$ cat src/rtl/wb_writeback_pkg.sv
// Shared datapath constants for the write-back stage
// and the register file it feeds.
package wb_writeback_pkg;
  localparam int DATA_W = 32;
  localparam int NREG = 32;
  localparam int REG_AW = 5;
endpackage

$ cat src/rtl/wb_writeback_reg_file.sv
// Architectural register file with r0 hardwired to zero
// and same-cycle bypass of the pending write-back.
module reg_file #(
  parameter int DATA_W = wb_writeback_pkg::DATA_W,
  parameter int NREG = wb_writeback_pkg::NREG
) (
  input  logic                         clk,
  input  logic                         rst_n,
  input  logic                         we,
  input  logic [wb_writeback_pkg::REG_AW-1:0] wdst,
  input  logic [DATA_W-1:0]            wdata,
  input  logic [wb_writeback_pkg::REG_AW-1:0] rs,
  input  logic [wb_writeback_pkg::REG_AW-1:0] rt,
  output logic [DATA_W-1:0]            rs_data,
  output logic [DATA_W-1:0]            rt_data
);
  import wb_writeback_pkg::*;

  logic [DATA_W-1:0] regs [NREG];

  always_ff @(posedge clk or negedge rst_n) begin
    if (!rst_n) begin
      for (int i = 0; i < NREG; i++) begin
        regs[i] <= '0;
      end
    end else if (we && wdst != '0) begin
      regs[wdst] <= wdata;
    end
  end

  // r0 wins over bypass so a stray r0 write can never leak out
  always_comb begin
    rs_data = '0;
    if (rs == '0) begin
      rs_data = '0;
    end else if (we && wdst == rs) begin
      rs_data = wdata;
    end else begin
      rs_data = regs[rs];
    end
  end

  always_comb begin
    rt_data = '0;
    if (rt == '0) begin
      rt_data = '0;
    end else if (we && wdst == rt) begin
      rt_data = wdata;
    end else begin
      rt_data = regs[rt];
    end
  end
endmodule

$ cat src/rtl/wb_writeback.sv
// MEM/WB pipeline register, write-back data select and
// the register file it writes.
module wb_writeback #(
  parameter int DATA_W = wb_writeback_pkg::DATA_W,
  parameter int NREG = wb_writeback_pkg::NREG
) (
  input  logic                         Clk,
  input  logic                         Rst,
  input  logic                         stall,
  input  logic                         flush,
  input  logic                         memRegWrite,
  input  logic                         memMemToReg,
  input  logic [wb_writeback_pkg::REG_AW-1:0] memRegDst,
  input  logic [DATA_W-1:0]            memAluResult,
  input  logic [DATA_W-1:0]            memReadData,
  input  logic [wb_writeback_pkg::REG_AW-1:0] rs,
  input  logic [wb_writeback_pkg::REG_AW-1:0] rt,
  output logic [DATA_W-1:0]            rsData,
  output logic [DATA_W-1:0]            rtData,
  output logic                         wbRegWrite,
  output logic [wb_writeback_pkg::REG_AW-1:0] wbRegDst,
  output logic [DATA_W-1:0]            wbData
);
  import wb_writeback_pkg::*;

  logic [DATA_W-1:0] sel_data;
  logic              sel_we;

  assign sel_data = memMemToReg ? memReadData : memAluResult;
  assign sel_we = memRegWrite && (memRegDst != '0);

  // flush outranks stall: a squashed entry must not linger
  always_ff @(posedge Clk or negedge Rst) begin
    if (!Rst) begin
      wbRegWrite <= 1'b0;
      wbRegDst <= '0;
      wbData <= '0;
    end else if (flush) begin
      wbRegWrite <= 1'b0;
      wbRegDst <= '0;
      wbData <= '0;
    end else if (!stall) begin
      wbRegWrite <= sel_we;
      wbRegDst <= memRegDst;
      wbData <= sel_data;
    end
  end

  reg_file #(
    .DATA_W(DATA_W),
    .NREG(NREG)
  ) u_rf (
    .clk(Clk),
    .rst_n(Rst),
    .we(wbRegWrite),
    .wdst(wbRegDst),
    .wdata(wbData),
    .rs(rs),
    .rt(rt),
    .rs_data(rsData),
    .rt_data(rtData)
  );
endmodule

$ cat config.mk
export PLATFORM = asap7
export DESIGN_NAME = wb_writeback
export DESIGN_NICKNAME = d
export VERILOG_FILES = /design/src/rtl/wb_writeback_pkg.sv /design/src/rtl/wb_writeback_reg_file.sv /design/src/rtl/wb_writeback.sv
export SDC_FILE = /design/constraint.sdc
export NUM_CORES = 2
export LEC_CHECK = 0
export BUFFER_PORTS_ARGS = -buffer_cell BUFx4_ASAP7_75t_R
export CORE_UTILIZATION = 34
export CORNER = TC
export DETAILED_ROUTE_END_ITERATION = 8
export MAX_ROUTING_LAYER = M5
export PLACE_DENSITY = 0.51
export SLEW_MARGIN = 40
export SYNTH_ARGS = -nofsm -noshare
export SYNTH_HDL_FRONTEND = slang
export SYNTH_SLANG_ARGS = --single-unit
export TNS_END_PERCENT = 100
$ cat constraint.sdc
# times in ps, capacitances in fF
create_clock -name Clk -period 300 [get_ports Clk]
set_input_delay 45 -clock Clk [delete_from_list [all_inputs] [get_ports Clk]]
set_output_delay 45 -clock Clk [all_outputs]
set_load 1 [all_outputs]
==> flow_metrics.tcl <==
set metrics [dict create \
    p_per_area_nw_per_um2 8676 \
    fmax_mhz 2075 \
    port_buffers 186 \
    die_area_um2 3101 \
    status "finished with violations" \
    syn_area_per_cell_um2 0.1335 \
    cts_tree "built" \
    required_ps 255 \
    fin_skew_ps 11.66 \
    crit_path_top_delay_cell "DFFASRHQNx1" \
    yosysSeqAreaShare_pct 39.84 \
    grt_pass1_vias 70400 \
    drt_iter0_drc 2451 \
    io_pins 187 \
    grt_max_degree 86 \
    placed_area_um2 1145 \
    wl_mm 41.40 \
    cp_num_buf_inv 3 \
    multi_input_area_um2 513.4 \
    worstSkewPairLatency_ps 102 \
    drtPass1Iterations 6 \
    clockRootBuffer "BUFx16f" \
    worstSetupEndpointType "primary output" \
    diodes 0 \
    fill_cells 14360 \
    die_h_um 55.69 \
    cts.path.max_buffers 3 \
    design.core.area_um2 2867 \
    syn_inst 7341 \
    grt_pass1_wl_mm 53.68 \
    floorplan.initialDensity_pct 34.18 \
    layout_common_cells "NAND2x1 (1,238), OA21x2 (1,147), DFFASRHQNx1 (1,030), TIEHIx1 (1,030), BUFx3 (1,011)" \
    drive_gt1_share_pct 46.68 \
    fin_crit_sh_pct 160.6 \
    htree_levels 3 \
    gp_congestion 0.7190 \
    yosysWarnings 1 \
    critPathMaxFanout 7 \
    rsz0062_at_grt "true" \
    relSlewSlack_pct 41.23 \
    synthesis.area_um2 980.0 \
    clkSinkCount 1030 \
    final_common_cell "NAND2x1" \
    rows 198 \
    fin_ws_ps -181.9 \
    clkTransAtPathRegs_ps 16 \
    cp_top_family "buffers and inverters" \
    path_cells "XNOR2x2, OR4x1, NOR2x1, INVx3, BUFx6f, OA21x2, OA31x2, BUFx6f" \
    worstSetupPathType "reg -> out" \
    hp-class "in -> reg" \
    async_reset_ff_share_pct 100.0 \
    drv_slew 0 \
    cp.arrival_ps 437 \
    synthDistinctLibCells 39 \
    max_cap_violations 0 \
    crit_top_cell "BUFx6f" \
    drc_errors 0 \
    area_delta_synth_final_pct 26.32 \
    total_power_mw 10.74 \
    peakVddDrop_uv 8124 \
    numCtsBuffers 67 \
    finalNetCount 9579 \
    viasPerCell 8.767 \
    final_area_um2 1238 \
    synthFlopType "DFFASRHQNx1" \
    grtUsageTotal_pct 19.36 \
    worst_setup_path_start_kind "flop" \
    wl_per_cell_um 4.083 \
    hold_viol 0 \
    worstMarginPinSlew_ps 188.0 \
    die_x_um 55.69 \
    register_area_um2 390.5 \
    ant_nets 0 \
    dp_hpwl_mm 28.09 \
    setup_viol 1089 \
    ys_ff_latch 1030 \
    fin_crit_ps 481.9 \
    leakage_nw 1168 \
    violations "negative setup slack" \
    grt_overflow 0 \
    cpPeakStageDelay_ps 70 \
    vias 88910 \
]
-- state kept, by name (all words and copies together) (netlist names) --
signal and count:
wbRegWrite 1, u_rf.regs 992, wbRegDst 5, wbData 32
-- cells in the mapped netlist, types with 3 or more instances --
cell type,instances,area (µm²)
NAND2x1,1356,118.6
BUFx2,652,47.53
AO21x1,443,38.75
XNOR2x2,5,0.8019
NOR2x1,92,8.048
INVx1,526,23.01
AOI211x1,149,26.07
BUFx3,104,9.098
OR2x2,125,10.94
OA33x2,47,6.853
AO221x1,18,2.624
AO32x1,6,0.6998
OR4x1,95,9.696
AND4x1,4,0.4082
OR5x1,8,0.9331
OAI21x1,35,4.082
BUFx6f,15,2.187
OA21x2,1147,117.1
OA31x2,39,8.529
AOI21x1,36,4.199
DFFASRHQNx1,1030,390.5
INVx2,4,0.2333
AND3x1,97,8.486
OA211x2,837,97.63
AND2x2,125,10.94
AOI22x1,3,0.4374
BUFx4f,14,1.633
OR3x1,313,27.38
BUFx12f,3,0.7873
-- metrics by stage --
step / util, % / std cells / setup TNS, ps / worst slack, ps / hold slack [ps]
after detailed placement: 39.96 / 9722 / -31069 / -118.9 / 52.52
after floorplan: - / 8370 / -1381 / -21.23 / 23.84
after global placement: 39.96 / 9722 / -30470 / -122.5 / 53.14
final: 43.18 / 10140 / -53831 / -181.9 / 23.58
after global routing: 43.18 / 10140 / -59719 / -192.0 / 13.69
after CTS: 42.07 / 10020 / -50097 / -193.0 / 0.7442
-- layout make-up --
cell class	instances	share of cell area, %
tie	1030	3.640
multi-input combinational	4992	41.47
clock buffer	101	2.734
timing repair buffer	1843	17.05
clock inverter	19	0.2250
sequential	1030	31.54
inverter	530	1.931
tap	596	1.404
-- layer usage --
| metal | global-route usage [%] | vias up | wire length, µm | share of wire, % |
|---|---|---|---|---|
| M5 | 1.796 | 0 | 771 | 1.9 |
| M7 | - | - | 0 | 0 |
| M4 | 4.306 | 491 | 5817 | 14 |
| M1 | - | 28660 | - | - |
| M3 | 30.65 | 7549 | 20070 | 48 |
| M2 | 35.75 | 52210 | 14740 | 36 |
| M6 | - | 0 | 0 | 0 |
-- cells by family after synthesis --
kind of cell,synth area share [%]
buffers and inverters,8.620
AOI/OAI and AO/OA,31.43
other,0.004463
xor gates and xnor gates,0.1146
DFF,39.84
and+or+nand+nor,19.99
-- report_power, final --
group,internal [mW],switching (mW),leakage (nW),total [mW]
Combinational,1.65,1.64,961,3.29
Clock,2.54,1.67,56.5,4.21
Sequential,3.02,0.223,151,3.24
Total,7.21,3.53,1170,10.7
-- timing repair --
| item | in CTS | in global routing |
|---|---|---|
| cloned | 12 | 36 |
| setup buffers | 45 | 91 |
| hold buffers | 122 | 0 |
| gates resized for setup | 274 | 360 |
| endpoints found under the hold margin | 301 | 0 |
| endpoints found under the setup margin | 1074 | 1093 |
| pin swaps | 27 | 54 |
-- tightest hold or removal path: stages --
cell	delay, ps
BUFx4	22
NAND2x1	9
OA211x2	25
BUFx2	22
AOI211x1	11
-- final timing paths --
check                                      from              to  slack, ps  cells past startpoint
worst min-delay path            memReadData[15]      wbData[15]         24                      5
worst max-delay path                wbRegDst[2]       rsData[4]       -182                      8
worst max register to register      wbRegDst[1]  u_rf.regs[493]        -66                     11
min in group asynchronous                   Rst  u_rf.regs[179]         28                      4
max in group asynchronous                   Rst  u_rf.regs[412]         69                      6
worst min register to register    u_rf.regs[40]   u_rf.regs[40]         70                      2
Note: power is estimated with default switching activity, not from simulation.
